The PDK used here is ASAP7 with modified .lib files: the timing, capacitance and power values were changed, while the .lef, .gds and wire RC files are unchanged. All results below are for the modified .lib, and differ from what the original PDK gives.

--- config.mk ---
export PLATFORM = asap7
export DESIGN_NAME = top
export DESIGN_NICKNAME = d
export VERILOG_FILES = /design/src/rtl/top.sv
export SDC_FILE = /design/constraint.sdc
export NUM_CORES = 1
export LEC_CHECK = 0
export BC_NLDM_LIB_FILES = /design/modified/asap7sc7p5t_AO_RVT_FF_nldm_211120.lib /design/modified/asap7sc7p5t_INVBUF_RVT_FF_nldm_220122.lib /design/modified/asap7sc7p5t_OA_RVT_FF_nldm_211120.lib /design/modified/asap7sc7p5t_SIMPLE_RVT_FF_nldm_211120.lib /design/modified/asap7sc7p5t_SEQ_RVT_FF_nldm_220123.lib
export BUFFER_PORTS_ARGS = -buffer_cell BUFx2_ASAP7_75t_R
export CORE_MARGIN = 1.5
export CORE_UTILIZATION = 64
export CORNER = BC
export CTS_BUF_LIST = BUFx4_ASAP7_75t_R
export DETAILED_ROUTE_END_ITERATION = 6
export PLACE_DENSITY = 0.84
export SETUP_SLACK_MARGIN = 2.0
export SLEW_MARGIN = 25
export SYNTH_ARGS = -nofsm -noshare
export SYNTH_HDL_FRONTEND = slang
export SYNTH_SLANG_ARGS = --single-unit
--- constraint.sdc ---
# times in ps, capacitances in fF
create_clock -name clk -period 475 [get_ports clk]
set_clock_uncertainty 5 [all_clocks]
set_input_delay 71.25 -clock clk [delete_from_list [all_inputs] [get_ports clk]]
set_output_delay 71.25 -clock clk [all_outputs]
set_load 2 [all_outputs]
--- src/rtl/top.sv ---
// Single-motor timer controller: debounced buttons, IDLE/SET/RUN/PAUSE control,
// H-bridge direction drive and a multiplexed 4-digit seven-segment display.
module top #(
  parameter int unsigned CLK_HZ      = 100_000_000,
  parameter int unsigned DB_CYCLES   = 1_000_000,
  parameter int unsigned SCAN_CYCLES = 100_000
) (
  input  logic       clk,
  input  logic       reset,
  input  logic [1:0] motor_direction,
  input  logic       BTNC,
  input  logic       BTNU,
  input  logic       BTND,
  output logic       o_run,
  output logic [3:0] o_state,
  output logic [1:0] in1_in2,
  output logic [7:0] fnd_data,
  output logic [3:0] fnd_com
);

  localparam int unsigned PW = (CLK_HZ > 1) ? $clog2(CLK_HZ) : 1;
  localparam int unsigned DW = $clog2(DB_CYCLES + 1);
  localparam int unsigned SW = $clog2(SCAN_CYCLES + 1);
  localparam int unsigned VW = 7;
  localparam logic [VW-1:0] SET_MAX = VW'(99);

  typedef enum logic [3:0] {
    S_IDLE  = 4'b0001,
    S_SET   = 4'b0010,
    S_RUN   = 4'b0100,
    S_PAUSE = 4'b1000
  } state_t;

  function automatic logic [7:0] seg7(input logic [3:0] d);
    case (d)
      4'd0:    seg7 = 8'hC0;
      4'd1:    seg7 = 8'hF9;
      4'd2:    seg7 = 8'hA4;
      4'd3:    seg7 = 8'hB0;
      4'd4:    seg7 = 8'h99;
      4'd5:    seg7 = 8'h92;
      4'd6:    seg7 = 8'h82;
      4'd7:    seg7 = 8'hF8;
      4'd8:    seg7 = 8'h80;
      4'd9:    seg7 = 8'h90;
      default: seg7 = 8'hFF;
    endcase
  endfunction

  // Button index: 0 = BTNC, 1 = BTNU, 2 = BTND
  logic [2:0]    btn_s1, btn_s2, db, db_q, press;
  logic [DW-1:0] db_cnt [3];
  logic [1:0]    sw_s1, sw_s2;

  // Synchronize, debounce and edge-detect the buttons; synchronize the switches
  always_ff @(posedge clk or negedge reset) begin
    if (!reset) begin
      btn_s1 <= '0;
      btn_s2 <= '0;
      db     <= '0;
      db_q   <= '0;
      press  <= '0;
      sw_s1  <= '0;
      sw_s2  <= '0;
      for (int i = 0; i < 3; i++) db_cnt[i] <= '0;
    end else begin
      btn_s1 <= {BTND, BTNU, BTNC};
      btn_s2 <= btn_s1;
      db_q   <= db;
      press  <= db & ~db_q;
      sw_s1  <= motor_direction;
      sw_s2  <= sw_s1;
      for (int i = 0; i < 3; i++) begin
        if (btn_s2[i] == db[i]) begin
          db_cnt[i] <= '0;
        end else if (db_cnt[i] == DW'(DB_CYCLES - 1)) begin
          db[i]     <= btn_s2[i];
          db_cnt[i] <= '0;
        end else begin
          db_cnt[i] <= db_cnt[i] + DW'(1);
        end
      end
    end
  end

  logic p_c, p_d, p_u;
  assign p_c = press[0];
  assign p_d = press[2] & ~press[0];
  assign p_u = press[1] & ~press[0] & ~press[2];

  state_t        state, state_nxt;
  logic [VW-1:0] setpoint, setpoint_nxt, remaining, remaining_nxt;
  logic [PW-1:0] presc, presc_nxt;
  logic          tick;
  logic          run_nxt;
  logic [1:0]    drive_nxt;

  // State, datapath and state-derived output registers
  always_ff @(posedge clk or negedge reset) begin
    if (!reset) begin
      state     <= S_IDLE;
      setpoint  <= '0;
      remaining <= '0;
      presc     <= '0;
      o_run     <= 1'b0;
      in1_in2   <= 2'b00;
    end else begin
      state     <= state_nxt;
      setpoint  <= setpoint_nxt;
      remaining <= remaining_nxt;
      presc     <= presc_nxt;
      o_run     <= run_nxt;
      in1_in2   <= drive_nxt;
    end
  end

  assign o_state = state;

  // Next-state and datapath update
  always_comb begin
    state_nxt     = state;
    setpoint_nxt  = setpoint;
    remaining_nxt = remaining;
    presc_nxt     = presc;
    tick          = (presc == PW'(CLK_HZ - 1));
    case (state)
      S_IDLE: begin
        if (p_c) begin
          state_nxt     = S_SET;
          setpoint_nxt  = '0;
          remaining_nxt = '0;
        end
      end
      S_SET: begin
        if (p_c) begin
          state_nxt = S_IDLE;
        end else if (p_d && setpoint != '0) begin
          state_nxt     = S_RUN;
          remaining_nxt = setpoint;
          presc_nxt     = '0;
        end else if (p_u && setpoint != SET_MAX) begin
          setpoint_nxt = setpoint + VW'(1);
        end
      end
      S_RUN: begin
        presc_nxt = tick ? '0 : presc + PW'(1);
        if (tick && remaining != '0) remaining_nxt = remaining - VW'(1);
        if (p_c) begin
          state_nxt = S_IDLE;
        end else if (tick && remaining == VW'(1)) begin
          state_nxt = S_IDLE;
        end else if (p_d) begin
          state_nxt = S_PAUSE;
        end
      end
      S_PAUSE: begin
        if (p_c) begin
          state_nxt = S_IDLE;
        end else if (p_d) begin
          state_nxt = S_RUN;
        end
      end
      default: state_nxt = S_IDLE;
    endcase
  end

  // Outputs follow the next state so they land on the same edge as the state
  always_comb begin
    run_nxt   = (state_nxt == S_RUN);
    drive_nxt = 2'b00;
    if (run_nxt) begin
      case (sw_s2)
        2'b01:   drive_nxt = 2'b01;
        2'b10:   drive_nxt = 2'b10;
        default: drive_nxt = 2'b00;
      endcase
    end
  end

  logic [SW-1:0] scan_cnt;
  logic          scan_adv;
  logic [3:0]    ring_nxt;
  logic [VW-1:0] disp_val;
  logic [1:0]    state_idx;
  logic [3:0]    ones, tens;
  logic [7:0]    seg_nxt;

  // Digit scan and segment selection for the digit about to be enabled
  always_comb begin
    disp_val  = '0;
    state_idx = 2'd0;
    case (state)
      S_SET:   begin disp_val = setpoint;  state_idx = 2'd1; end
      S_RUN:   begin disp_val = remaining; state_idx = 2'd2; end
      S_PAUSE: begin disp_val = remaining; state_idx = 2'd3; end
      default: begin disp_val = '0;        state_idx = 2'd0; end
    endcase
    ones     = 4'(disp_val % VW'(10));
    tens     = 4'(disp_val / VW'(10));
    scan_adv = (scan_cnt == SW'(SCAN_CYCLES - 1));
    ring_nxt = scan_adv ? {fnd_com[2:0], fnd_com[3]} : fnd_com;
    case (ring_nxt)
      4'b1110: seg_nxt = seg7(ones);
      4'b1101: seg_nxt = seg7(tens);
      4'b0111: seg_nxt = seg7({2'b00, state_idx});
      default: seg_nxt = 8'hFF;
    endcase
  end

  always_ff @(posedge clk or negedge reset) begin
    if (!reset) begin
      scan_cnt <= '0;
      fnd_com  <= 4'b1110;
      fnd_data <= 8'hC0;
    end else begin
      scan_cnt <= scan_adv ? '0 : scan_cnt + SW'(1);
      fnd_com  <= ring_nxt;
      fnd_data <= seg_nxt;
    end
  end

endmodule

--- asap7_excerpts/config.mk ---
# From asap7/config.mk (excerpt)
# A value set with ?= is a default, which the design's own settings replace.
export DONT_USE_CELLS          = *x1p*_ASAP7* *xp*_ASAP7*
export DONT_USE_CELLS          += SDF* ICG*
export MIN_ROUTING_LAYER       ?= M2
export MIN_CLK_ROUTING_LAYER   ?= M4
export MAX_ROUTING_LAYER       ?= M7
--- asap7_excerpts/tech.lef ---
# From asap7/lef/asap7_tech_1x_201209.lef (excerpt)
LAYER M1
  TYPE ROUTING ;
  DIRECTION VERTICAL ;
  PITCH 0.036 ;
  WIDTH 0.018 ;
END M1
LAYER M2
  TYPE ROUTING ;
  DIRECTION HORIZONTAL ;
  WIDTH 0.018 ;
  PITCH 0.045 0.036 ;
END M2
LAYER M3
  TYPE ROUTING ;
  DIRECTION VERTICAL ;
  PITCH 0.036 ;
  WIDTH 0.018 ;
END M3
LAYER M4
  TYPE ROUTING ;
  DIRECTION HORIZONTAL ;
  PITCH 0.048 ;
  WIDTH 0.024 ;
END M4
LAYER M5
  TYPE ROUTING ;
  DIRECTION VERTICAL ;
  PITCH 0.048 ;
  WIDTH 0.024 ;
END M5
LAYER M6
  TYPE ROUTING ;
  DIRECTION HORIZONTAL ;
  PITCH 0.064 ;
  WIDTH 0.032 ;
END M6
LAYER M7
  TYPE ROUTING ;
  DIRECTION VERTICAL ;
  PITCH 0.064 ;
  WIDTH 0.032 ;
  TYPE ROUTING ;
  DIRECTION VERTICAL ;
END M7
# From asap7/lef/asap7sc7p5t_28_R_1x_220121a.lef (excerpt)
SITE asap7sc7p5t
  CLASS CORE ;
  SIZE 0.054 BY 0.270 ;
END asap7sc7p5t
--- asap7_excerpts/setRC.tcl ---
# From asap7/setRC.tcl (excerpt)
# kohm/um and fF/um, for estimates until the routed wires are extracted.
set_layer_rc -layer M2 -resistance 4.62311E-02 -capacitance 1.84542E-01
set_layer_rc -layer M3 -resistance 3.63251E-02 -capacitance 1.53955E-01
set_layer_rc -layer M4 -resistance 2.03083E-02 -capacitance 1.89434E-01
set_layer_rc -layer M5 -resistance 1.93005E-02 -capacitance 1.71593E-01
set_layer_rc -layer M6 -resistance 1.18619E-02 -capacitance 1.76146E-01
set_layer_rc -layer M7 -resistance 1.25311E-02 -capacitance 1.47030E-01
set_wire_rc -signal -resistance 3.23151E-02 -capacitance 1.73323E-01
set_wire_rc -clock -resistance 5.13971E-02 -capacitance 1.44549E-01
--- asap7_excerpts/modified/cells.lib ---
/* modified .lib (not the original values) */
/* Excerpt of the modified library that the flow read. It holds, for a selection of cell families,
   the type with the most instances after synthesis of the first run. Some cells of the worst setup
   path after synthesis of the first run are included. Delay tables are given for some arcs of that
   path, cut to the rows and columns near its slews and loads. Further tables are examples, with
   their first few index points only. Units and nominal conditions, the same in each file, are given
   once. Everything else is left out. */
/* /design/modified/asap7sc7p5t_AO_RVT_FF_nldm_211120.lib (modified) */
library (asap7sc7p5t_AO_RVT_FF_nldm_211120) {
  delay_model : table_lookup;
  capacitive_load_unit (1,ff);
  leakage_power_unit : "1pW";
  time_unit : "1ps";
  voltage_unit : "1V";
  input_threshold_pct_fall : 50;
  input_threshold_pct_rise : 50;
  nom_voltage : 0.77;
  output_threshold_pct_fall : 50;
  output_threshold_pct_rise : 50;
  slew_lower_threshold_pct_fall : 10;
  slew_lower_threshold_pct_rise : 10;
  slew_upper_threshold_pct_fall : 90;
  slew_upper_threshold_pct_rise : 90;
  lu_table_template (delay_template_7x7_x1) {
    variable_1 : input_net_transition;
    variable_2 : total_output_net_capacitance;
  }
  cell (AO21x1_ASAP7_75t_R) {
    area : 0.08748;
    leakage_power () {
      value : 96.7778;
    }
    pin (Y) {
      direction : output;
      function : "(A1 * A2) + (B)";
      timing () {
        related_pin : "A1";
        timing_sense : positive_unate;
        timing_type : combinational;
        cell_rise (delay_template_7x7_x1) {
          index_1 ("5, 10, 20");
          index_2 ("0.72, 1.44");
          values ( \
            "14.2744, 16.9077", \
            "15.2908, 17.9284", \
            "16.9736, 19.6594" \
          );
        }
      }
    }
    pin (A1) {
      direction : input;
      capacitance : 0.527007;
    }
    pin (A2) {
      direction : input;
      capacitance : 0.539047;
    }
    pin (B) {
      direction : input;
      capacitance : 0.539294;
    }
  }
}
/* /design/modified/asap7sc7p5t_INVBUF_RVT_FF_nldm_220122.lib (modified) */
library (asap7sc7p5t_INVBUF_RVT_FF_nldm_211120) {
  lu_table_template (delay_template_7x7_x1) {
    variable_1 : input_net_transition;
    variable_2 : total_output_net_capacitance;
  }
  cell (BUFx2_ASAP7_75t_R) {
    area : 0.0729;
    leakage_power () {
      value : 128.728;
    }
    pin (Y) {
      direction : output;
      function : "A";
      timing () {
        related_pin : "A";
        timing_sense : positive_unate;
        timing_type : combinational;
        cell_rise (delay_template_7x7_x1) {
          index_1 ("5, 10");
          index_2 ("1.44, 2.88, 5.76");
          values ( \
            "21.1745, 24.9906, 31.7574", \
            "23.7188, 27.5251, 34.2961" \
          );
        }
      }
    }
    pin (A) {
      direction : input;
      capacitance : 0.577042;
    }
  }
  cell (INVx1_ASAP7_75t_R) {
    area : 0.04374;
    leakage_power () {
      value : 36.5301;
    }
    pin (Y) {
      direction : output;
      function : "!A";
      timing () {
        related_pin : "A";
        timing_sense : negative_unate;
        timing_type : combinational;
        cell_rise (delay_template_7x7_x1) {
          index_1 ("5, 10");
          index_2 ("0.72, 1.44, 2.88");
          values ( \
            "5.5599, 7.67398, 11.8137", \
            "7.14212, 9.4742, 13.5953" \
          );
        }
      }
    }
    pin (A) {
      direction : input;
      capacitance : 0.608507;
    }
  }
}
/* /design/modified/asap7sc7p5t_OA_RVT_FF_nldm_211120.lib (modified) */
library (asap7sc7p5t_OA_RVT_FF_nldm_211120) {
  lu_table_template (delay_template_7x7_x1) {
    variable_1 : input_net_transition;
    variable_2 : total_output_net_capacitance;
  }
  cell (OAI21x1_ASAP7_75t_R) {
    area : 0.11664;
    leakage_power () {
      value : 84.2486;
    }
    pin (Y) {
      direction : output;
      function : "(!A1 * !A2) + (!B)";
      timing () {
        related_pin : "A1";
        timing_sense : negative_unate;
        timing_type : combinational;
        cell_rise (delay_template_7x7_x1) {
          index_1 ("5, 10");
          index_2 ("0.72, 1.44");
          values ( \
            "12.2748, 15.3595", \
            "14.6985, 17.7348" \
          );
        }
      }
    }
    pin (A1) {
      direction : input;
      capacitance : 1.07811;
    }
    pin (A2) {
      direction : input;
      capacitance : 0.93866;
    }
    pin (B) {
      direction : input;
      capacitance : 1.19963;
    }
  }
}
/* /design/modified/asap7sc7p5t_SIMPLE_RVT_FF_nldm_211120.lib (modified) */
library (asap7sc7p5t_SIMPLE_RVT_FF_nldm_250407) {
  lu_table_template (delay_template_7x7) {
    variable_1 : input_net_transition;
    variable_2 : total_output_net_capacitance;
  }
  power_lut_template (power_template_7x7) {
    variable_1 : input_transition_time;
    variable_2 : total_output_net_capacitance;
  }
  cell (AND2x2_ASAP7_75t_R) {
    area : 0.08748;
    pin (Y) {
      direction : output;
      function : "(A * B)";
      timing () {
        related_pin : "B";
        timing_sense : positive_unate;
        timing_type : combinational;
        cell_rise (delay_template_7x7) {
          index_1 ("5, 10");
          index_2 ("1.44, 2.88, 5.76");
          values ( \
            "20.8102, 24.4015, 30.5764", \
            "22.8906, 26.4663, 32.6603" \
          );
        }
      }
    }
    pin (A) {
      direction : input;
      capacitance : 0.446766;
    }
    pin (B) {
      direction : input;
      capacitance : 0.455839;
    }
  }
  cell (AND3x1_ASAP7_75t_R) {
    area : 0.08748;
    cell_leakage_power : 95.4338;
    leakage_power () {
      value : 95.4338;
    }
    pin (Y) {
      direction : output;
      function : "(A * B * C)";
      internal_power () {
        related_pin : "C";
        rise_power (power_template_7x7) {
          index_1 ("5, 10");
          index_2 ("0.72, 1.44, 2.88");
          values ( \
            "0.499732, 0.513303, 0.52968", \
            "0.484997, 0.498422, 0.514849" \
          );
        }
      }
    }
    pin (A) {
      direction : input;
      capacitance : 0.516124;
    }
    pin (B) {
      direction : input;
      capacitance : 0.483833;
    }
    pin (C) {
      direction : input;
      capacitance : 0.509879;
    }
  }
  cell (MAJx2_ASAP7_75t_R) {
    area : 0.13122;
    cell_leakage_power : 157.536;
    leakage_power () {
      value : 157.536;
    }
    pin (Y) {
      direction : output;
      function : "(A * B) + (A * C) + (B * C)";
      timing () {
        related_pin : "A";
        timing_sense : positive_unate;
        timing_type : combinational;
        cell_rise (delay_template_7x7) {
          index_1 ("5, 10, 20");
          index_2 ("1.44, 2.88");
          values ( \
            "32.1519, 37.1263", \
            "34.9463, 39.913", \
            "40.474, 45.4259" \
          );
        }
      }
    }
    pin (A) {
      direction : input;
      capacitance : 0.693093;
    }
    pin (B) {
      direction : input;
      capacitance : 1.31323;
    }
    pin (C) {
      direction : input;
      capacitance : 1.13091;
    }
  }
  cell (NAND2x1_ASAP7_75t_R) {
    area : 0.08748;
    cell_leakage_power : 135.092;
    leakage_power () {
      value : 135.092;
    }
    pin (Y) {
      direction : output;
      function : "(!A) + (!B)";
      timing () {
        related_pin : "A";
        timing_sense : negative_unate;
        timing_type : combinational;
        cell_rise (delay_template_7x7) {
          index_1 ("5, 10, 20");
          index_2 ("0.72, 1.44, 2.88");
          values ( \
            "12.3304, 15.5139, 21.7024", \
            "14.9364, 18.139, 24.3696", \
            "19.5479, 23.3585, 29.8348" \
          );
        }
      }
      internal_power () {
        related_pin : "B";
        rise_power (power_template_7x7) {
          index_1 ("5, 10, 20");
          index_2 ("0.72, 1.44");
          values ( \
            "0.445466, 0.487039", \
            "0.406292, 0.44236", \
            "0.392442, 0.414019" \
          );
        }
      }
    }
    pin (A) {
      direction : input;
      capacitance : 0.992662;
    }
    pin (B) {
      direction : input;
      capacitance : 0.994106;
    }
  }
  cell (NOR2x1_ASAP7_75t_R) {
    area : 0.08748;
    cell_leakage_power : 46.7904;
    leakage_power () {
      value : 46.7904;
    }
    pin (Y) {
      direction : output;
      function : "(!A * !B)";
      timing () {
        related_pin : "A";
        timing_sense : negative_unate;
        timing_type : combinational;
        cell_rise (delay_template_7x7) {
          index_1 ("5, 10");
          index_2 ("0.72, 1.44, 2.88");
          values ( \
            "11.3263, 14.4797, 20.6474", \
            "13.3608, 16.6148, 22.8134" \
          );
        }
      }
    }
    pin (A) {
      direction : input;
      capacitance : 1.02407;
    }
    pin (B) {
      direction : input;
      capacitance : 1.03794;
    }
  }
  cell (OR3x1_ASAP7_75t_R) {
    area : 0.08748;
    cell_leakage_power : 88.8242;
    leakage_power () {
      value : 88.8242;
    }
    pin (Y) {
      direction : output;
      function : "(A) + (B) + (C)";
      timing () {
        related_pin : "C";
        timing_sense : positive_unate;
        timing_type : combinational;
        cell_fall (delay_template_7x7) {
          index_1 ("20, 40");
          index_2 ("1.44, 2.88, 5.76");
          values ( \
            "32.8541, 38.4776, 48.2362", \
            "36.3329, 42.1187, 52.0153" \
          );
        }
      }
    }
    pin (A) {
      direction : input;
      capacitance : 0.784434;
    }
    pin (B) {
      direction : input;
      capacitance : 0.735824;
    }
    pin (C) {
      direction : input;
      capacitance : 0.775522;
    }
  }
  cell (OR4x1_ASAP7_75t_R) {
    area : 0.10206;
    pin (Y) {
      direction : output;
      function : "(A) + (B) + (C) + (D)";
      timing () {
        related_pin : "D";
        timing_sense : positive_unate;
        timing_type : combinational;
        cell_fall (delay_template_7x7) {
          index_1 ("10, 20, 40");
          index_2 ("0.72, 1.44, 2.88, 5.76, 11.52");
          values ( \
            "34.6796, 38.4754, 44.682, 55.1402, 73.7751", \
            "36.6678, 40.474, 46.6803, 57.1196, 75.7753", \
            "39.8049, 43.6919, 49.9877, 60.5161, 79.1931" \
          );
        }
      }
    }
    pin (A) {
      direction : input;
      capacitance : 0.788316;
    }
    pin (B) {
      direction : input;
      capacitance : 0.736374;
    }
    pin (C) {
      direction : input;
      capacitance : 0.734801;
    }
    pin (D) {
      direction : input;
      capacitance : 0.756532;
    }
  }
  cell (OR5x1_ASAP7_75t_R) {
    area : 0.11664;
    pin (Y) {
      direction : output;
      function : "(A) + (B) + (C) + (D) + (E)";
      timing () {
        related_pin : "E";
        timing_sense : positive_unate;
        timing_type : combinational;
        cell_fall (delay_template_7x7) {
          index_1 ("20, 40, 80");
          index_2 ("2.88, 5.76");
          values ( \
            "55.6028, 66.7987", \
            "58.7679, 70.0055", \
            "63.0771, 74.4748" \
          );
        }
      }
    }
    pin (A) {
      direction : input;
      capacitance : 0.680808;
    }
    pin (B) {
      direction : input;
      capacitance : 0.626974;
    }
    pin (C) {
      direction : input;
      capacitance : 0.624569;
    }
    pin (D) {
      direction : input;
      capacitance : 0.625056;
    }
    pin (E) {
      direction : input;
      capacitance : 0.673979;
    }
  }
  cell (TIEHIx1_ASAP7_75t_R) {
    area : 0.04374;
    cell_leakage_power : 0.856198;
    leakage_power () {
      value : 0.856198;
    }
    pin (H) {
      direction : output;
      function : "1";
    }
  }
  cell (XOR2x2_ASAP7_75t_R) {
    area : 0.16038;
    cell_leakage_power : 198.727;
    leakage_power () {
      value : 198.727;
    }
    pin (Y) {
      direction : output;
      function : "(A * !B) + (!A * B)";
      timing () {
        related_pin : "B";
        timing_sense : non_unate;
        timing_type : combinational;
        cell_rise (delay_template_7x7) {
          index_1 ("5, 10, 20, 40");
          index_2 ("1.44, 2.88");
          values ( \
            "29.9329, 33.2319", \
            "31.994, 35.3024", \
            "35.7239, 39.0294", \
            "41.3042, 44.5949" \
          );
        }
      }
    }
    pin (A) {
      direction : input;
      capacitance : 0.936076;
    }
    pin (B) {
      direction : input;
      capacitance : 1.01684;
    }
  }
}
/* /design/modified/asap7sc7p5t_SEQ_RVT_FF_nldm_220123.lib (modified) */
library (asap7sc7p5t_SEQ_RVT_FF_nldm_220123) {
  lu_table_template (delay_template_7x7) {
    variable_1 : input_net_transition;
    variable_2 : total_output_net_capacitance;
  }
  power_lut_template (passive_power_template_7x1) {
    variable_1 : input_transition_time;
  }
  cell (DFFASRHQNx1_ASAP7_75t_R) {
    area : 0.37908;
    leakage_power () {
      value : 253.592;
    }
    pin (QN) {
      direction : output;
      function : "IQN";
      timing () {
        related_pin : "CLK";
        timing_sense : non_unate;
        timing_type : rising_edge;
        cell_fall (delay_template_7x7) {
          index_1 ("5, 10, 20");
          index_2 ("2.88, 5.76, 11.52");
          values ( \
            "57.9782, 69.9235, 89.1879", \
            "59.8852, 71.8269, 91.0905", \
            "63.3629, 75.3052, 94.5655" \
          );
        }
      }
    }
    pin (CLK) {
      direction : input;
      capacitance : 0.417616;
      internal_power () {
        when : "(!D * !RESETN * !SETN * !QN)";
        rise_power (passive_power_template_7x1) {
          index_1 ("5, 10, 20");
          values ( \
            "0.545235, 0.537346, 0.529704" \
          );
        }
      }
    }
    pin (D) {
      direction : input;
      capacitance : 0.517446;
    }
    pin (RESETN) {
      direction : input;
      capacitance : 0.666414;
    }
    pin (SETN) {
      direction : input;
      capacitance : 0.966502;
    }
    ff (IQN,IQNN) {
      clear : "!SETN";
      clocked_on : "CLK";
      next_state : "!D";
      preset : "!RESETN";
    }
  }
}
(results with the modified .lib)
# The excerpt's cells in the synthesized netlist of the first run
# synth_cell_usage
cell	count	total_area_um2
DFFASRHQNx1	154	58.378
AND3x1	83	7.261
INVx1	83	3.630
NAND2x1	73	6.386
AND2x2	56	4.899
OR3x1	56	4.899
OR4x1	42	4.287
OAI21x1	36	4.199
XOR2x2	30	4.811
AO21x1	30	2.624
BUFx2	25	1.822
NOR2x1	19	1.662
OR5x1	15	1.750
MAJx2	1	0.131
TIEHIx1	1	0.044
other types (32)	189	23.241
total	893	130.024

# Cell delays on the worst setup path before layout of the first run
# Ideal clock, no wire load.
# synth_launch
path_type	reg-to-reg
launch_clock_arrival_ps	0.0
# synth_path_arcs
cell	arc	edges	input_transition_ps	load_fF	arc_delay_ps
DFFASRHQNx1	CLK -> QN	rise -> fall	0.0	3.84	60.0
OR5x1	E -> Y	fall -> fall	38.9	2.91	58.7
OR4x1	D -> Y	fall -> fall	30.3	3.69	51.3
OR4x1	D -> Y	fall -> fall	33.0	2.93	49.0
OR3x1	C -> Y	fall -> fall	28.2	2.93	40.1
OR3x1	C -> Y	fall -> fall	25.9	2.15	36.7
OR2x2	B -> Y	fall -> fall	21.1	4.81	34.6
OR4x1	D -> Y	fall -> fall	21.9	1.49	41.0
XOR2x2	B -> Y	fall -> rise	19.0	0.46	33.1
AND2x2	B -> Y	rise -> rise	7.9	0.52	19.7
# synth_capture
arrival_time_ps	424.3
required_time_ps	451.6
setup_slack_ps	27.3

(results with the modified .lib)
==> metrics.yaml, run 1 <==
yosys:
  synthDistinctLibCells: 47
  yosysMostFrequentCell: "DFFASRHQNx1"
  synth_top_cells_by_area: "DFFASRHQNx1, AND3x1, NAND2x1"
  avgSynthCellArea_sq_um: 0.1456
  netlist_area_sq_um: 130.0
  yosys.area.top_type: "DFFASRHQNx1"
  post-synth-top-area-fraction_pct: 44.90
  syn_inst: 893
  ys_ff_latch: 154
  yosysSeqAreaShare_pct: 44.90
  ys.warnings.count: 1
  synth_flop_cell: "DFFASRHQNx1"
  async_flop_share_pct: 100.0
  synth_common_cells: "DFFASRHQNx1, AND3x1, INVx1"
finish:
  syn2layout_area_growth_pct: 11.44
  final_nets: 1098
  drive_gt1_share_pct: 25.45
  post-route-util_pct: 72.67
  final_area_sq_um: 144.9
  antenna_cells: 0
  n_fill_cell: 1029
clocking:
  cts-root-buf: "BUFx4"
  cts_tree: "built"
  clock_sink_count: 154
  htree_levels: 4
  insertion_delay_ps: 98
  clock_path_buffers: 2
  cts.clk_slew.worst_paths_ps: 29
  numCtsBuffers: 17
placement:
  post-dp-hpwl_um: 1609
  place_ws_ps: 18.84
  gp_congestion: 0.6093
  port_buffers: 24
  placed_area_sq_um: 140.7
timing:
  worst_hold_slack_ps: 7.330
  slew_headroom_pct: 47.57
  max_freq_mhz: 2138
  final.setup.worst_slack_ps: 7.287
  fin_setup_tns_ps: 0
  setup_viol: 0
  period_minus_slack_ps: 467.7
  rsz0062_at_grt: "false"
  period_share_pct: 98.47
  tightest_slew_ps: 167.8
  hold_viol: 0
  drv_slew: 0
die:
  fp.dieArea_sq_um: 297.7
  initial_core_util_pct: 65.21
  die_y_um: 17.25
  num_io_pins: 26
  row_count: 52
  die_w_um: 17.25
  coreArea_sq_um: 199.4
run_status:
  status: "completed"
detailed_routing:
  wl_m3_um: 1148
  route.detailed.drc: 0
  viasPerCell: 7.449
  route.detailed.wl_per_inst_um: 1.828
  via_count: 8998
  drt-total-wl_um: 2208
  ant_nets: 0
  wl_m2_um: 814
  m4_length_um: 214
  drtPass1Iterations: 4
  drtIter0Drc: 223
critical_path:
  cp-end-kind: "register"
  cp_max_fo: 8
  crit_type: "register to register"
  required_ps: 561
  cp.arrival_ps: 554
  start_kind: "register"
global_routing:
  grt_pass1_wl_um: 3698
  grt_util_m3_pct: 19.00
  overflow: 0
  busiest_layer: "M2"
  m4_usage_pct: 1.927
  grt_max_degree: 56
  first_global_vias: 8102
  grtUsagem2_pct: 21.34
  grt.total_usage_pct: 9.017
power_and_ir_drop:
  cellLeakagePower_uw: 0.09874
  p_per_area_mw_per_mm2: 5835
  peakVddDrop_mv: 2.568
flow_run:
  maxCapViolations: 0
hold_path:
  hold_class: "primary input to asynchronous set/reset pin"
## layer usage
| layer | share of wire (%) | up-vias |
|---|---|---|
| M1 | - | 3368 |
| M2 | 37 | 4936 |
| M3 | 52 | 657 |
| M4 | 9.7 | 35 |
| M5 | 1.3 | 2 |
| M6 | 0.045 | 0 |
| M7 | 0 | - |
## layout by cell type, fill, tap and decap left out, drive strengths merged
master,n
NAND3,1
DFFASRHQN,154
AOI211,3
OR4,43
OA211,11
NOR2,19
BUF,81
AO22,8
AO222,2
OR2,30
OR5,15
AND5,6
OR3,59
INV,95
MAJ,1
OAI21,36
AO31,2
NAND2,76
TIEHI,155
XOR2,31
AO21,30
XNOR2,18
CKINVDC,1
OA22,1
AO211,3
OA21,23
AND3,84
NOR3,2
AO32,5
OAI22,3
AND4,27
AND2,60
AOI21,9
AOI221,2
AOI22,1
AO221,7
## logic make-up (layout without fill, tap and decap cells)
family	count (synthesis)	count (layout)	synth area share (%)
AND/OR/NAND/NOR	422	422	30.26
flip-flops	154	154	44.90
AO/OA/AOI/OAI	146	146	13.34
buffers and inverters	120	177	5.270
XOR/XNOR	49	49	6.089
adder cells (fa/ha/maj)	1	1	0.1009
other	1	155	0.03364
## flip-flops by register name, summed over array words and instances (netlist names)
signal / cells
db_q: 3
in1_in2: 2
press: 3
fnd_com: 4
presc: 27
fnd_data: 7
btn_s2: 3
remaining: 7
sw_s1: 2
sw_s2: 2
db_cnt: 60
btn_s1: 3
setpoint: 7
o_state: 4
scan_cnt: 17
db: 3
## power breakdown
| group | internal [uW] | switching, uW |
|---|---|---|
| Combinational | 15.5 | 25.1 |
| Sequential | 470 | 2.63 |
| Clock | 167 | 165 |
## through the flow
stage               cells  power (uW)
global route         1208       868.7
CTS                  1207       848.8
finish               1208       845.5
floorplan            1047       510.8
global placement     1164       524.8
detailed placement   1164       525.2
## path summary, 6_finish.rpt
path	from	slack [ps]	to	cells after the start
worst min register to register	btn_s1[2]	33	btn_s2[2]	1
worst min-delay path	reset	7	fnd_data[2]	2
worst max-delay path	o_state[2]	7	fnd_data[5]	9
max in group asynchronous	reset	333	db_cnt[52]	3
worst max register to register	o_state[2]	7	fnd_data[5]	9
min in group clk	motor_direction[0]	8	sw_s1[0]	3
## critical path, cell delays in order, from the launching register on
cell,delay (ps)
DFFASRHQNx1,78
XNOR2x1,44
OR3x2,50
OA211x2,61
NAND2x1,27
AO31x2,28
AND3x4,34
XNOR2x2,46
OA211x2,48
OR4x1,36
## layout make-up
cell class | count | area (sq um) | share of cell area [%]
clock inverters | 12 | 1.254 | 0.8654
well taps | 104 | 3.033 | 2.093
inverters | 84 | 3.689 | 2.546
tie cells | 155 | 6.780 | 4.679
repair buffers | 61 | 4.972 | 3.431
flip-flops and latches | 154 | 58.38 | 40.29
multi-input cells | 618 | 64.75 | 44.69
clock buffers | 20 | 2.041 | 1.409
## what timing repair did
action	in CTS	in global routing
endpoints found under the setup margin	0	1
hold buffers	11	0
gates resized for setup	0	0
hold endpoints to repair	11	0
setup buffers	0	1
No activity file was read; power rests on OpenSTA's default activity.
==> run 2: changes to the inputs <==
--- a/config.mk
+++ b/config.mk
@@ -12,6 +12,7 @@
 export CORNER = BC
 export CTS_BUF_LIST = BUFx4_ASAP7_75t_R
 export DETAILED_ROUTE_END_ITERATION = 6
+export MAX_ROUTING_LAYER = M5
 export PLACE_DENSITY = 0.84
 export SETUP_SLACK_MARGIN = 2.0
 export SLEW_MARGIN = 25
(results with the modified .lib)
==> run 2 against run 1 <==
Against the previous run: the flow now finishes with violations (negative hold slack); design area hardly changed; flip-flop and latch count stayed put; fmax hardly changed; clock power hardly changed; largest cell class unchanged; utilization is 0.058 points higher; wire length is 3.1% lower; worst setup slack better by 0.37 ps; critical path type unchanged; register-to-register slack hardly changed; global-route usage is 2.5 points higher; largest power group unchanged; power is 0.12% higher.
==> metrics.yaml, run 2 (same netlist as run 1, synthesis figures left out) <==
die:
  num_io_pins: 26
  fp.dieArea_sq_um: 297.7
  coreArea_sq_um: 199.4
  row_count: 52
  initial_core_util_pct: 65.21
  die_y_um: 17.25
  die_w_um: 17.25
critical_path:
  r2r_setup_slack_ps: 8
  cp_top_family: "simple AND/OR/NAND/NOR gates"
  cp.arrival_ps: 553
  cp.depth: 10
  start_kind: "register"
  cp_num_buf_inv: 1
  timing.rr.end: "fnd_data[5]"
  crit_path_end: "fnd_data[5]"
  critPathLaunch: "o_state[2]"
  cp_max_fo: 8
  cpMaxStageDelayCell: "DFFASRHQNx1"
  cp-end-kind: "register"
  crit_chain: "BUFx3, AND2x4, AND4x1, OR4x1, OR3x1, AO32x2, AND3x4, XNOR2x2, OA211x2, OR4x1"
  rr_worst_depth: 10
  crit_type: "register to register"
  required_ps: 561
  crit_top_cell: "OR4x1"
  reg2reg_from: "o_state[2]"
  cpPeakStageDelay_ps: 79
timing:
  final.setup.worst_slack_ps: 7.654
  hold_viol: 1
  rsz0062_at_grt: "false"
  max_freq_mhz: 2140
  setup_viol: 0
  period_share_pct: 98.39
  worst_hold_slack_ps: -0.08020
  fin_setup_tns_ps: 0
  drv_slew: 0
  period_minus_slack_ps: 467.3
  tightest_slew_ps: 208.4
  slew_headroom_pct: 34.86
placement:
  placed_cells: 1165
  place_ws_ps: 20.16
  post-dp-hpwl_um: 1571
  port_buffers: 24
  gp_congestion: 0.6981
detailed_routing:
  drt-total-wl_um: 2140
  wl_m2_um: 813
  wl_m3_um: 1106
  drtPass1Iterations: 4
  drtIter0Drc: 247
  route.detailed.wl_per_inst_um: 1.772
  m4_length_um: 197
  route.detailed.drc: 0
  viasPerCell: 7.347
  topRoutingLayerUsed: "M5"
  ant_nets: 0
  via_count: 8875
finish:
  drive_gt1_share_pct: 25.27
  syn2layout_area_growth_pct: 11.53
  largestRegisters: "db_cnt: 60 flops, presc: 27 flops, scan_cnt: 17 flops"
  top_register: "db_cnt"
  antenna_cells: 0
  largest_register_ffs: 60
  final_nets: 1098
  final_cells: 1208
  final_common_cell: "TIEHIx1"
  post-route-util_pct: 72.73
  most-common-layout-cells: "TIEHIx1, DFFASRHQNx1, INVx1"
power_and_ir_drop:
  cellLeakagePower_uw: 0.09883
  peakVddDrop_mv: 2.282
  p_per_area_mw_per_mm2: 5837
global_routing:
  grt_pass1_wl_um: 3632
  first_global_vias: 7982
  grt.total_usage_pct: 11.49
  grt_max_degree: 73
  overflow: 0
flow_run:
  maxCapViolations: 0
clocking:
  cts_tree: "built"
  cts-root-buf: "BUFx4"
  numCtsBuffers: 17
  clock_sink_count: 154
  cts.clk_slew.worst_paths_ps: 30
  clock_path_buffers: 2
  insertion_delay_ps: 97
  htree_levels: 4
hold_path:
  hold_class: "primary input to asynchronous set/reset pin"
run_status:
  violations: "negative hold slack"
  status: "complete, but fails checks"
==> run 2: cell count changes in the layout (fill, tap and decap cells not counted), sizes merged <==
cell / previous run / this run
BUF: 81 / 79
INV: 95 / 97
==> run 2: worst min-delay path by stage <==
stage               slack, ps  cells after the start          end
finish                  -0.08                      1  fnd_data[2]
global route            0.004                      1  fnd_data[2]
CTS                         6                      3     sw_s1[0]
detailed placement         32                      1    btn_s2[2]
global placement           32                      1    btn_s2[2]
floorplan                  32                      1    btn_s2[0]
==> run 2: layout make-up <==
class | count | area (sq um)
Fill cell | 1040 | 54.38
Tap cell | 104 | 3.033
Multi-Input combinational cell | 618 | 64.75
Clock inverter | 14 | 1.502
Timing Repair Buffer | 61 | 5.045
Clock buffer | 18 | 1.837
Inverter | 84 | 3.689
Sequential cell | 154 | 58.38
Tie cell | 155 | 6.780
==> run 2: metal layers <==
layer | track usage [%] | up-vias
M7 | - | -
M6 | - | 0
M5 | 1.371 | 0
M4 | 1.979 | 43
M3 | 18.21 | 554
M2 | 21.40 | 4911
M1 | - | 3367
==> run 2: power breakdown <==
| part | internal (uW) | total (uW) | switching, uW |
|---|---|---|---|
| registers | 470 | 472 | 2.64 |
| clock network | 161 | 333 | 172 |
| logic | 15.8 | 40.7 | 24.9 |
==> run 2: stage by stage <==
stage	total power [uW]	area [sq um]	hold slack (ps)
after floorplan	510.8	136.8	32.09
after global placement	525.6	140.9	32.17
after detailed placement	525.9	140.9	32.43
after CTS	849.7	144.9	5.837
after global routing	870.2	145.0	0.003733
final	846.5	145.0	-0.08020
==> run 2: timing repair <==
| item | 4_1_cts | 5_1_grt |
|---|---|---|
| setup endpoints to repair | 0 | 1 |
| hold endpoints to repair | 5 | 0 |
| resized for setup | 0 | 0 |
| setup buffers | 0 | 1 |
| hold buffers | 10 | 0 |
==> run 3: changes to the inputs <==
==> constraint.sdc (replaced) <==
# times in ps, capacitances in fF
create_clock -name clk -period 430 [get_ports clk]
set_clock_uncertainty 5 [all_clocks]
set_input_delay 64.5 -clock clk [delete_from_list [all_inputs] [get_ports clk]]
set_output_delay 64.5 -clock clk [all_outputs]
set_load 2 [all_outputs]
(results with the modified .lib)
==> run 3 against run 2 <==
Against the previous run: cell count is 7.0% higher; utilization is 4.1 points higher; critical endpoint unchanged; combinational power is 22% higher; flip-flop and latch count stayed put; the flow finishes with violations (negative setup slack); highest routed layer unchanged; global-route usage is 0.54 points higher; critical path depth stayed put; register-to-register slack worse by 22 ps; clock power is 6.6% higher; clock-buffer cell count stayed put.
==> metrics.yaml, run 3 (same netlist as run 1, synthesis figures left out) <==
finish:
  antenna_cells: 0
  most-common-layout-cells: "TIEHIx1, DFFASRHQNx1, BUFx3"
  largestRegisters: "db_cnt: 60 flops, presc: 27 flops, scan_cnt: 17 flops"
  syn2layout_area_growth_pct: 17.77
  n_fill_cell: 994
  final_area_sq_um: 153.1
  drive_gt1_share_pct: 31.71
  top_register: "db_cnt"
  final_common_cell: "TIEHIx1"
  final_nets: 1184
  final_cells: 1293
  post-route-util_pct: 76.80
  multi_input_area_sq_um: 65.27
  largest_register_ffs: 60
  regArea_sq_um: 58.38
critical_path:
  required_ps: 517
  crit_type: "register to register"
  cpMaxStageDelayCell: "DFFASRHQNx1"
  cp_num_buf_inv: 1
  start_kind: "register"
  cp-end-kind: "register"
  crit_top_cell: "OR4x1"
  cp.arrival_ps: 532
  crit_chain: "BUFx6f, AND2x4, AND4x1, OR4x1, OR3x1, AO32x2, AND3x4, XNOR2x2, OA211x2, OR4x1"
  cp_max_fo: 8
  cpPeakStageDelay_ps: 77
  cp_top_family: "simple AND/OR/NAND/NOR gates"
timing:
  slew_headroom_pct: 39.21
  tightest_slew_ps: 194.5
  worst_hold_slack_ps: 11.02
  setup_viol: 6
  max_freq_mhz: 2250
  rsz0062_at_grt: "true"
  hold_viol: 0
  final.setup.worst_slack_ps: -14.51
  period_minus_slack_ps: 444.5
  drv_slew: 0
  period_share_pct: 103.4
power_and_ir_drop:
  p_sw_uw: 216.3
  peakVddDrop_mv: 2.759
  p_per_area_mw_per_mm2: 6045
  switching_share_pct: 23.37
  cellLeakagePower_uw: 0.1181
  p_int_uw: 709.2
  pwr-share-clk_pct: 38.3
  p_seq_share_pct: 56.3
  combPwrFrac_pct: 5.4
global_routing:
  grt.total_usage_pct: 12.03
  grt_pass1_wl_um: 3764
  grt_max_degree: 65
  first_global_vias: 8260
  overflow: 0
die:
  num_io_pins: 26
  coreArea_sq_um: 199.4
  row_count: 52
  die_w_um: 17.25
  fp.dieArea_sq_um: 297.7
  initial_core_util_pct: 65.21
  die_y_um: 17.25
clocking:
  clock_path_buffers: 2
  cts_tree: "built"
  cts-root-buf: "BUFx4"
  clock_sink_count: 154
  insertion_delay_ps: 99
  cts.clk_slew.worst_paths_ps: 31
  htree_levels: 4
  numCtsBuffers: 17
placement:
  place_ws_ps: -7.433
  post-dp-hpwl_um: 1651
  gp_congestion: 0.6996
  placed_area_sq_um: 145.5
  port_buffers: 24
  placed_cells: 1218
detailed_routing:
  route.detailed.wl_per_inst_um: 1.776
  route.detailed.drc: 0
  drtPass1Iterations: 4
  viasPerCell: 7.174
  drt-total-wl_um: 2296
  drtIter0Drc: 238
  ant_nets: 0
  via_count: 9276
flow_run:
  maxCapViolations: 0
run_status:
  status: "complete, but fails checks"
  violations: "negative setup slack"
hold_path:
  hold_class: "primary input to asynchronous set/reset pin"
## run 3: cell count changes in the layout (fill, tap and decap cells not counted), moves of 3 or more
cell	previous run	this run
BUFx3	24	98
BUFx2	33	39
BUFx6f	3	9
OR4x1	42	38
OR4x2	1	5
INVx5	3	0
## run 3: power by group through the flow
| stage | clock network, uW | registers, uW | logic [uW] |
|---|---|---|---|
| final | 355 | 521 | 49.6 |
| after global placement | 0 | 539 | 42.8 |
| after CTS | 357 | 521 | 47.1 |
| after global routing | 374 | 522 | 52.8 |
| after floorplan | 0 | 540 | 24.3 |
| after detailed placement | 0 | 539 | 43.1 |
## run 3: what timing repair did
item	4_1_cts	5_1_grt
endpoints found under the setup margin	9	17
hold buffers	14	2
pin swaps	6	34
resized for setup	6	11
endpoints found under the hold margin	21	2
setup buffers	7	21
## run 3: final cells by class
cell class / count / share of cell area [%]
Clock buffer: 18 / 1.200
Clock inverter: 13 / 0.8379
Inverter: 84 / 2.428
Multi-Input combinational cell: 618 / 42.63
Sequential cell: 154 / 38.12
Tap cell: 104 / 1.980
Tie cell: 155 / 4.427
Timing Repair Buffer: 147 / 8.379
## run 3: final timing paths
kind | to | depth (start not counted) | startpoint | slack, ps
setup / recovery | fnd_data[5] | 10 | o_state[0] | -15
hold / removal | fnd_data[2] | 2 | reset | 11
setup reg to reg | fnd_data[5] | 10 | o_state[0] | -15
hold reg to reg | btn_s2[0] | 1 | btn_s1[0] | 33
max in group asynchronous | db_cnt[45] | 3 | reset | 270
min in group clk | sw_s1[0] | 4 | motor_direction[0] | 24
## run 3: metal layers
layer	GRT usage [%]	wire length, um	up-vias
M1	-	-	3536
M2	21.21	825	5181
M4	2.136	208	39
M5	1.653	31	0
M6	-	0	0
M3	19.81	1231	520
M7	-	0	-
## run 3: through the flow
stage / power [uW] / TNS (ps)
detailed placement: 581.7 / -20.24
global placement: 581.3 / -4.322
global route: 948.4 / -81.11
finish: 925.6 / -43.58
CTS: 925.4 / -12.34
floorplan: 564.2 / -23.37
